$ cat src/rtl/watch_pkg.sv
// Shared encodings for the watch set controller: FSM states and FND blank bits.
package watch_pkg;

    typedef enum logic [1:0] {
        IDLE     = 2'b00,
        SET_HOUR = 2'b01,
        SET_MIN  = 2'b10,
        SET_SEC  = 2'b11
    } state_t;

    localparam int unsigned BLANK_MSEC = 0;
    localparam int unsigned BLANK_SEC  = 1;
    localparam int unsigned BLANK_MIN  = 2;
    localparam int unsigned BLANK_HOUR = 3;

    function automatic state_t next_field(input state_t s);
        case (s)
            IDLE:     next_field = SET_HOUR;
            SET_HOUR: next_field = SET_MIN;
            SET_MIN:  next_field = SET_SEC;
            default:  next_field = IDLE;
        endcase
    endfunction

endpackage

$ cat src/rtl/ms_tick_gen.sv
// Free-running divider producing a one-cycle strobe every TICK_DIV clocks.
module ms_tick_gen #(
    parameter int unsigned TICK_DIV = 100_000
) (
    input  logic clk,
    input  logic reset,
    output logic o_tick
);

    localparam int unsigned CW = (TICK_DIV > 1) ? $clog2(TICK_DIV) : 1;
    localparam logic [CW-1:0] CNT_LAST = CW'(TICK_DIV - 1);

    logic [CW-1:0] r_cnt;
    logic          r_tick;

    always_ff @(posedge clk or posedge reset) begin
        if (reset) begin
            r_cnt  <= '0;
            r_tick <= 1'b0;
        end else if (r_cnt == CNT_LAST) begin
            r_cnt  <= '0;
            r_tick <= 1'b1;
        end else begin
            r_cnt  <= r_cnt + 1'b1;
            r_tick <= 1'b0;
        end
    end

    assign o_tick = r_tick;

endmodule

$ cat src/rtl/watch_set_cu.sv
// Watch time-setting controller: field FSM, up-button pulse/auto-repeat, field blink.
// Optional inactivity timeout back to IDLE when WATCH_SET_TIMEOUT_EN is defined.
module watch_set_cu
    import watch_pkg::*;
#(
    parameter int unsigned TICK_DIV         = 100_000,
    parameter int unsigned REPEAT_DELAY_MS  = 500,
    parameter int unsigned REPEAT_PERIOD_MS = 100,
    parameter int unsigned BLINK_MS         = 250,
    parameter int unsigned TIMEOUT_MS       = 10_000
) (
    input  logic       clk,
    input  logic       reset,
    input  logic       i_enable,
    input  logic       i_btn_mode,
    input  logic       i_btn_up,
    output logic       o_inc_sec,
    output logic       o_inc_min,
    output logic       o_inc_hour,
    output logic [3:0] o_blank,
    output logic       o_setting
);

    localparam int unsigned HW = $clog2(REPEAT_DELAY_MS + 1);
    localparam int unsigned BW = $clog2(BLINK_MS + 1);
    localparam logic [HW-1:0] HOLD_LAST   = HW'(REPEAT_DELAY_MS - 1);
    localparam logic [HW-1:0] HOLD_RELOAD = HW'(REPEAT_DELAY_MS - REPEAT_PERIOD_MS);
    localparam logic [BW-1:0] BLINK_LAST  = BW'(BLINK_MS - 1);

    state_t        r_state, w_next;
    logic          r_mode_q, r_mode_d, r_up_q, r_up_d;
    logic          r_inc_sec, r_inc_min, r_inc_hour;
    logic [HW-1:0] r_hold, w_hold_nxt;
    logic [BW-1:0] r_blink, w_blink_nxt;
    logic          r_phase, w_phase_nxt;
    logic          w_tick, w_set, w_mode_rise, w_up_rise, w_repeat, w_fire, w_chg;
    logic          w_timeout;

    ms_tick_gen #(.TICK_DIV(TICK_DIV)) u_tick (
        .clk    (clk),
        .reset  (reset),
        .o_tick (w_tick)
    );

    assign w_set       = (r_state != IDLE);
    assign w_mode_rise = r_mode_q & ~r_mode_d;
    assign w_up_rise   = r_up_q & ~r_up_d;
    assign w_repeat    = r_up_q & w_tick & (r_hold == HOLD_LAST);

`ifdef WATCH_SET_TIMEOUT_EN
    localparam int unsigned TW = $clog2(TIMEOUT_MS + 1);
    localparam logic [TW-1:0] TO_LAST = TW'(TIMEOUT_MS - 1);

    logic [TW-1:0] r_to, w_to_nxt;

    assign w_timeout = w_set & w_tick & ~w_mode_rise & ~w_up_rise & (r_to == TO_LAST);

    always_comb begin
        w_to_nxt = r_to;
        if (!w_set || w_chg || w_mode_rise || w_up_rise)
            w_to_nxt = '0;
        else if (w_tick)
            w_to_nxt = r_to + 1'b1;
    end

    always_ff @(posedge clk or posedge reset) begin
        if (reset) r_to <= '0;
        else       r_to <= w_to_nxt;
    end
`else
    assign w_timeout = 1'b0;
`endif

    always_comb begin
        w_next = r_state;
        if (!i_enable)
            w_next = IDLE;
        else if (w_mode_rise)
            w_next = next_field(r_state);
        else if (w_timeout)
            w_next = IDLE;
    end

    assign w_chg  = (w_next != r_state);
    // mode, disable and timeout all take priority over an up pulse in the same cycle
    assign w_fire = w_set & i_enable & ~w_mode_rise & ~w_timeout & (w_up_rise | w_repeat);

    // After the first repeat the counter reloads so it reaches HOLD_LAST every period
    always_comb begin
        w_hold_nxt = r_hold;
        if (!w_set || !i_enable || !r_up_q || w_mode_rise || w_chg)
            w_hold_nxt = '0;
        else if (w_tick)
            w_hold_nxt = (r_hold == HOLD_LAST) ? HOLD_RELOAD : r_hold + 1'b1;
    end

    always_comb begin
        w_blink_nxt = r_blink;
        w_phase_nxt = r_phase;
        if (!w_set || w_chg || w_fire) begin
            w_blink_nxt = '0;
            w_phase_nxt = 1'b0;
        end else if (w_tick) begin
            if (r_blink == BLINK_LAST) begin
                w_blink_nxt = '0;
                w_phase_nxt = ~r_phase;
            end else begin
                w_blink_nxt = r_blink + 1'b1;
            end
        end
    end

    always_ff @(posedge clk or posedge reset) begin
        if (reset) begin
            r_state    <= IDLE;
            r_mode_q   <= 1'b0;
            r_mode_d   <= 1'b0;
            r_up_q     <= 1'b0;
            r_up_d     <= 1'b0;
            r_inc_sec  <= 1'b0;
            r_inc_min  <= 1'b0;
            r_inc_hour <= 1'b0;
            r_hold     <= '0;
            r_blink    <= '0;
            r_phase    <= 1'b0;
        end else begin
            r_state    <= w_next;
            r_mode_q   <= i_btn_mode;
            r_mode_d   <= r_mode_q;
            r_up_q     <= i_btn_up;
            r_up_d     <= r_up_q;
            r_inc_sec  <= w_fire & (r_state == SET_SEC);
            r_inc_min  <= w_fire & (r_state == SET_MIN);
            r_inc_hour <= w_fire & (r_state == SET_HOUR);
            r_hold     <= w_hold_nxt;
            r_blink    <= w_blink_nxt;
            r_phase    <= w_phase_nxt;
        end
    end

    always_comb begin
        o_blank = '0;
        case (r_state)
            SET_HOUR: o_blank[BLANK_HOUR] = r_phase;
            SET_MIN:  o_blank[BLANK_MIN]  = r_phase;
            SET_SEC:  o_blank[BLANK_SEC]  = r_phase;
            default:  o_blank = '0;
        endcase
    end

    assign o_setting  = w_set;
    assign o_inc_sec  = r_inc_sec;
    assign o_inc_min  = r_inc_min;
    assign o_inc_hour = r_inc_hour;

endmodule

$ cat config.mk
export PLATFORM = ihp-sg13g2
export DESIGN_NAME = watch_set_cu
export DESIGN_NICKNAME = d
export VERILOG_FILES = /design/src/rtl/watch_pkg.sv /design/src/rtl/ms_tick_gen.sv /design/src/rtl/watch_set_cu.sv
export SDC_FILE = /design/constraint.sdc
export NUM_CORES = 1
export LEC_CHECK = 0
export BUFFER_PORTS_ARGS = -buffer_cell sg13g2_buf_2
export CAP_MARGIN = 20
export CORE_MARGIN = 35
export CORE_UTILIZATION = 50
export DETAILED_ROUTE_END_ITERATION = 10
export GPL_TIMING_DRIVEN = 0
export PLACE_DENSITY_LB_ADDON = 0.05
export REMOVE_ABC_BUFFERS = 1
export SLEW_MARGIN = 20
export SYNTH_ARGS = -nofsm -noshare
export SYNTH_HDL_FRONTEND = slang
export SYNTH_SLANG_ARGS = --single-unit
$ cat constraint.sdc
create_clock -name clk -period 1.2 [get_ports clk]
set_clock_uncertainty 0.05 [all_clocks]
set_input_delay 0.18 -clock clk [delete_from_list [all_inputs] [get_ports clk]]
set_output_delay 0.18 -clock clk [all_outputs]
set_load 0.01 [all_outputs]
==> results of run 1 <==
## state kept, by name, indices dropped and copies added, names as in the netlist
register and count:
o_inc_hour 1, o_inc_min 1, o_inc_sec 1, r_blink 8, r_hold 9, r_mode_d 1
r_mode_q 1, r_phase 1, r_state 2, r_up_d 1, r_up_q 1, u_tick.o_tick 1
u_tick.r_cnt 17
## per-layer routing
| layer | track usage (%) | vias up | wire [um] |
|---|---|---|---|
| Metal5 | 0 | - | 0 |
| Metal4 | 0 | 0 | 76 |
| Metal3 | 5.037 | 15 | 2575 |
| Metal2 | 8.058 | 747 | 3257 |
| Metal1 | - | 855 | - |
## layout by cell type, fill, tap and decap left out
master         instances
dfrbpq_1              42
nor2b_2                1
mux2_1                 1
and4_1                 4
dfrbpq_2               3
xor2_1                 7
nand3b_1               2
inv_1                 15
nand2_2                1
tielo                  1
or3_1                  5
nor4_2                 2
or4_2                  1
xnor2_1               19
nand4_1               10
or2_1                  3
nor3_1                10
nand3_1               13
buf_2                 16
nor2b_1                5
a221oi_1               5
a22oi_1                1
o21ai_1                8
and3_1                 4
nor4_1                 3
nand2_1               12
dlygate4sd3_1          2
buf_1                 13
nand2b_1               3
and2_1                 6
a21oi_1                5
buf_4                 10
nor3_2                 2
nor2_1                17
## what timing repair did
item / in CTS / in global routing
pin swaps: 3 / 1
resized for setup: 2 / 6
setup buffers: 7 / 2
endpoints found under the setup margin: 22 / 19
hold buffers: 2 / 0
endpoints found under the hold margin: 2 / 0
## cells by family (layout without fill, tap and decap cells)
kind of cell	count (synthesis)	after routing	share of synthesized area, %
AO/OA/AOI/OAI	19	19	5.121
flip-flops	45	45	56.07
AND/OR/NAND/NOR	104	104	25.52
other	1	1	0.1846
XOR/XNOR	26	26	9.599
multiplexers	1	1	0.4615
buffers and inverters	17	56	3.046
## where the power goes
group / internal (W) / switching [W] / total, W
clock network: 0.000283 / 0.000317 / 0.000600
registers: 0.00202 / 0.00000890 / 0.00203
logic: 0.0000257 / 0.0000445 / 0.0000702
total: 0.00233 / 0.000371 / 0.00270
## stage by stage
stage          util, %  TNS (ns)
2_1_floorplan        -    -1.052
3_3_place_gp     54.15    -15.04
3_5_place_dp     55.14    -1.065
4_1_cts          58.55         0
5_1_grt          59.12         0
6_report         59.12         0
## final cells by class
class	instances	area [um2]	share of cell area (%)
clock buffer	9	130.6	3.009
clock inverter	3	16.33	0.3761
multi-input combinational	150	1626	37.44
tie	1	7.258	0.1672
timing repair buffer	32	286.7	6.603
sequential	45	2210	50.90
inverter	12	65.32	1.504
## how the worst min path moves through the flow
stage                                end  slack (ns)  cells after the start
global route        r_state[0]$_DFF_PP0_        0.06                      2
finish              r_state[0]$_DFF_PP0_        0.07                      2
floorplan             r_mode_d$_DFF_PP0_        0.14                      0
CTS                 r_state[0]$_DFF_PP0_        0.07                      2
global placement      r_mode_d$_DFF_PP0_        0.15                      0
detailed placement    r_mode_d$_DFF_PP0_        0.15                      0
==> metrics.md, run 1 <==
| Metric | Value |
|---|---|
| RSZ-0062 raised after global routing | `false` |
| CTS tree | `done` |
| Worst Setup EP | `r_blink[7]$_DFFE_PP0P_` |
| WL final | `5909 um` |
| Cell count of the worst reg-to-reg path | `5` |
| Reg-to-Reg Start | `r_state[0]$_DFF_PP0_` |
| Netlist cell types | `30` |
| Largest net degree at the start of global routing | `9` |
| Cells after synthesis | `213` |
| Nets | `256` |
| F_max | `0.8833 GHz` |
| Crit path buf inv count | `1` |
| Pins over their fanout limit | `0` |
| Root Buffer | `buf_4` |
| CP Class | `flop to flop` |
| Worst-Margin Slew | `0.2391 ns` |
| Avg Synthesized Cell Area | `between 15 and 20 um2` |
| Critical path capture point type | `flop` |
| Drt first pass iters | `4` |
| Area delta synth->final | `10.43%` |
| Total power | `about 0.0027 W` |
| Share of cells above drive strength 1 | `14.29%` |
| CTS Buffer Depth | `2` |
| Placed Area | `4050 um2` |
| Total GRT Usage | `between 3 and 4%` |
| Hold slack | `0.07428 ns` |
| Die W | `158.7 um` |
| Full die area | `around 25,000 um2` |
| Worst-Skew Late Latency | `0.23 ns` |
| Placed Instances | `229` |
| IO buf count | `11` |
| Biggest area consumer among synthesized cells | `dfrbpq_1` |
| CP startpoint | `r_state[0]$_DFF_PP0_` |
| Mapped Area | `a little under 4000 um2` |
| Total gr overflow | `0` |
| DP Wirelength | `4283 um` |
| Req. time, crit path | `1.23 ns` |
| Final setup fails | `0` |
| Top-count cell post-synth | `dfrbpq_1` |
| Fill cells | `378` |
| Vias in the first global route | `1,666` |
| N_diodes | `0` |
| Pleak | `206.7 nW` |
| Main flop type after synthesis | `dfrbpq_1` |
| Seq/Total Area, Yosys | `56.07%` |
| Total number of vias | `1,617` |
| DR WL/cell | `23.45 um` |
| Worst Path Arrival | `~1.2 ns` |
| Top cells by area, synth | `dfrbpq_1, xnor2_1, nor2_1, nand3_1, nand4_1` |
| Starting Density | `around 54%` |
| Max incr delay on CP | `0.23 ns` |
| GPL Wtd Cong | `a little under 0.5` |
| Hold Crit Class | `input port to flop` |
| Residual DRC | `0` |
| Max Slew Vio Count | `0` |
| First-pass GRT wire length | `roughly 9600 um` |
| Status | `finished, final reports clean` |
| ANT nets after route | `0` |
| Pre-CTS WS | `-0.1230 ns` |
| Clock slew at reported path FFs | `0.04 ns` |
| HP Start | `i_enable` |
| Cell Pwr Density | `621.1 nW/um2` |
| Worst setup SP type | `flop` |
| Die height | `roughly 160 um` |
| CTS sink count | `between 40 and 50` |
| Post-synth top area share | `56.07%` |
| Critical-path top delay cell | `dfrbpq_2` |
| Tapcell count | `0` |
| Seq cells post-synth | `45` |
| Initial antenna violation count | `0` |
| Period utilization | `94.34%` |
| Setup ws final | `between 0.06 and 0.07 ns` |
| VDD IR-drop max | `0.005748 V` |
| Slew headroom | `90.46%` |
| Rows | `22` |
| RR Endpoint | `r_blink[7]$_DFFE_PP0P_` |
| Via density | `~6.4` |
| Worst Path Max Fanout | `8` |
| DRT iter0 DRCs | `124` |
| Commonest cells in the synthesized netlist | `dfrbpq_1, xnor2_1, nor2_1` |
| Stages on worst setup path | `5` |
| Synthesis warning total | `1` |
| Num CTS Buffers | `9` |
| Setup slack on the worst flop-to-flop path | `around 0.068 ns` |
| Finished Cell Area | `approximately 4300 um2` |
| Core box area | `around 7300 um2` |
| # Max-Cap Violations | `0` |
| Count of final hold-check violations | `0` |
| Crit-path cells | `nor2_1 > nor4_2 > buf_2 > o21ai_1 > a221oi_1` |
| H-tree Lvls | `3` |
| Non-filler cells, final | `252` |
| Min Tclk post-route | `between 1 and 1.5 ns` |
| # IOs | `13` |
| Crit path max-delay family | `simple AND/OR/NAND/NOR gates` |
Note: power is estimated with default switching activity, not from simulation.
==> inputs of run 2 (changes only) <==
--- a/config.mk
+++ b/config.mk
@@ -8,7 +8,7 @@
 export BUFFER_PORTS_ARGS = -buffer_cell sg13g2_buf_2
 export CAP_MARGIN = 20
 export CORE_MARGIN = 35
-export CORE_UTILIZATION = 50
+export CORE_UTILIZATION = 25
 export DETAILED_ROUTE_END_ITERATION = 10
 export GPL_TIMING_DRIVEN = 0
 export PLACE_DENSITY_LB_ADDON = 0.05
==> metrics.md, run 2 (same netlist as run 1, synthesis figures left out) <==
| Metric | Value |
|---|---|
| Non-filler cells, final | `roughly 260` |
| # Max-Cap Violations | `0` |
| Clock slew at reported path FFs | `0.05 ns` |
| Cell Int Power | `0.002328 W` |
| Largest net degree at the start of global routing | `9` |
| F_max | `0.9062 GHz` |
| DR WL/cell | `between 20 and 30 um` |
| Slew headroom | `a little over 90%` |
| Die height | `a little under 200 um` |
| CTS Buffer Depth | `2` |
| Vias in the first global route | `1,683` |
| Core box area | `15,150 um2` |
| Pleak | `687.0 nW` |
| Fin util | `between 20% and 30%` |
| Critical path capture point type | `flop` |
| Die W | `roughly 200 um` |
| Placed Instances | `~230` |
| Final setup fails | `0` |
| Pins over their fanout limit | `0` |
| Status | `finished, final reports clean` |
| Tapcell count | `0` |
| ANT nets after route | `0` |
| Full die area | `~38,000 um2` |
| Power share of the combinational group | `around 2.7%` |
| Root Buffer | `buf_4` |
| H-tree Lvls | `3` |
| Hold slack | `between 0.06 and 0.07 ns` |
| Initial antenna violation count | `0` |
| Area delta synth->final | `11.40%` |
| Req. time, crit path | `1.26 ns` |
| Share of cells above drive strength 1 | `14.12%` |
| Placed Area | `4050 um2` |
| Rows | `32` |
| Period utilization | `approximately 90%` |
| RSZ-0062 raised after global routing | `true` |
| Count of final hold-check violations | `0` |
| Biggest regs | `u_tick.r_cnt (17), r_hold (9), r_blink (8)` |
| Worst Path Arrival | `1.16 ns` |
| Worst Path Max Fanout | `5` |
| Starting Density | `25.95%` |
| Cell Pwr Density | `approximately 620 nW/um2` |
| Register area | `between 2000 and 2500 um2` |
| IO buf count | `11` |
| Residual DRC | `0` |
| Sw Pwr | `slightly below 0.0004 W` |
| Drt first pass iters | `4` |
| Total GRT Usage | `2.463%` |
| CTS tree | `done` |
| Num CTS Buffers | `9` |
| Commonest non-fill, non-tap cell in the layout | `dfrbpq_1` |
| Worst-Skew Late Latency | `approximately 0.23 ns` |
| Total number of vias | `1,553` |
| GPL Wtd Cong | `0.4825` |
| Clk network pwr share | `22.9%` |
| Via density | `6.090` |
| CTS sink count | `45` |
| Most frequent cells in the layout | `dfrbpq_1, xnor2_1, nor2_1, buf_1, inv_1` |
| Total gr overflow | `0` |
| Fill cells | `1,022` |
| N_diodes | `0` |
| Area of the multi-input gates | `1626 um2` |
| Worst setup SP type | `flop` |
| Min Tclk post-route | `about 1.1 ns` |
| Worst-Margin Slew | `~0.24 ns` |
| CP Class | `flop to flop` |
| DP Wirelength | `4776 um` |
| Max Slew Vio Count | `0` |
| VDD IR-drop max | `0.005397 V` |
| # IOs | `13` |
| Switching share of total power | `between 10 and 15%` |
| Largest register by flop count | `u_tick.r_cnt` |
| Largest register FFs | `17` |
| Hold Crit Class | `input port to flop` |
| First-pass GRT wire length | `10,860 um` |
| Finished Cell Area | `4380 um2` |
| DRT iter0 DRCs | `between 60 and 70` |
| WL final | `6593 um` |
| Sequential Power Share | `74.3%` |
| Nets | `259` |
## run 2: cell count changes in the layout (fill, tap and decap cells not counted), sizes merged
cell | previous run | this run
buf | 39 | 42
## run 2: critical path, stage by stage (launching register included)
cell and delay, ns:
dfrbpq_1 0.24, nand4_1 0.13, buf_4 0.12, nor3_2 0.16
and4_1 0.20, xor2_1 0.09
## run 2: final timing paths
check                      cells after the start                         end  slack [ns]                 startpoint
min                                            2        r_state[1]$_DFF_PP0_        0.07                   i_enable
max                                            5  u_tick.r_cnt[14]$_DFF_PP0_         0.1  u_tick.r_cnt[1]$_DFF_PP0_
max in group asynchronous                      4         o_inc_min$_DFF_PP0_        0.50                      reset
min in group asynchronous                      3  u_tick.r_cnt[14]$_DFF_PP0_        0.30                      reset
min reg2reg                                    0          r_mode_d$_DFF_PP0_        0.16         r_mode_q$_DFF_PP0_
max reg2reg                                    5  u_tick.r_cnt[14]$_DFF_PP0_         0.1  u_tick.r_cnt[1]$_DFF_PP0_
## run 2: routing by layer
metal / part of all wire (%) / wire length (um) / track usage [%] / vias up
Metal1: - / - / - / 859
Metal5: 0 / 0 / 0 / -
Metal3: 47 / 3100 / 4.322 / 2
Metal2: 53 / 3488 / 5.656 / 692
Metal4: 0.061 / 4 / 0 / 0
## run 2: layout make-up
| class | instances | area share [%] |
|---|---|---|
| flip-flops and latches | 45 | 50.50 |
| multi-input cells | 150 | 37.12 |
| repair buffers | 35 | 7.374 |
| clock buffers | 9 | 2.983 |
| inverters | 12 | 1.491 |
| clock inverters | 3 | 0.3728 |
| tie cells | 1 | 0.1657 |
## run 2: metrics by stage
stage          setup TNS [ns]  setup WS [ns]  total power (W)
2_1_floorplan          -1.052       -0.02338         0.002087
3_3_place_gp           -25.56        -0.5359         0.002117
3_5_place_dp           -2.045        -0.1563         0.002119
4_1_cts                     0        0.01088         0.002758
5_1_grt              -0.01405       -0.01275         0.002831
6_report                    0        0.09652         0.002725
## run 2: what timing repair did
item / in CTS / in global routing
setup buffers: 7 / 5
hold endpoints to repair: 2 / 0
setup endpoints to repair: 29 / 19
hold buffers: 2 / 0
pin swaps: 3 / 1
gates resized for setup: 3 / 8
## run 2: power by group through the flow
stage	Combinational [W]	Sequential, W	Clock (W)
after global placement	0.0000623	0.00205	0
final	0.0000743	0.00203	0.000625
after global routing	0.0000854	0.00202	0.000723
after detailed placement	0.0000689	0.00205	0
after CTS	0.0000752	0.00202	0.000661
after floorplan	0.0000389	0.00205	0
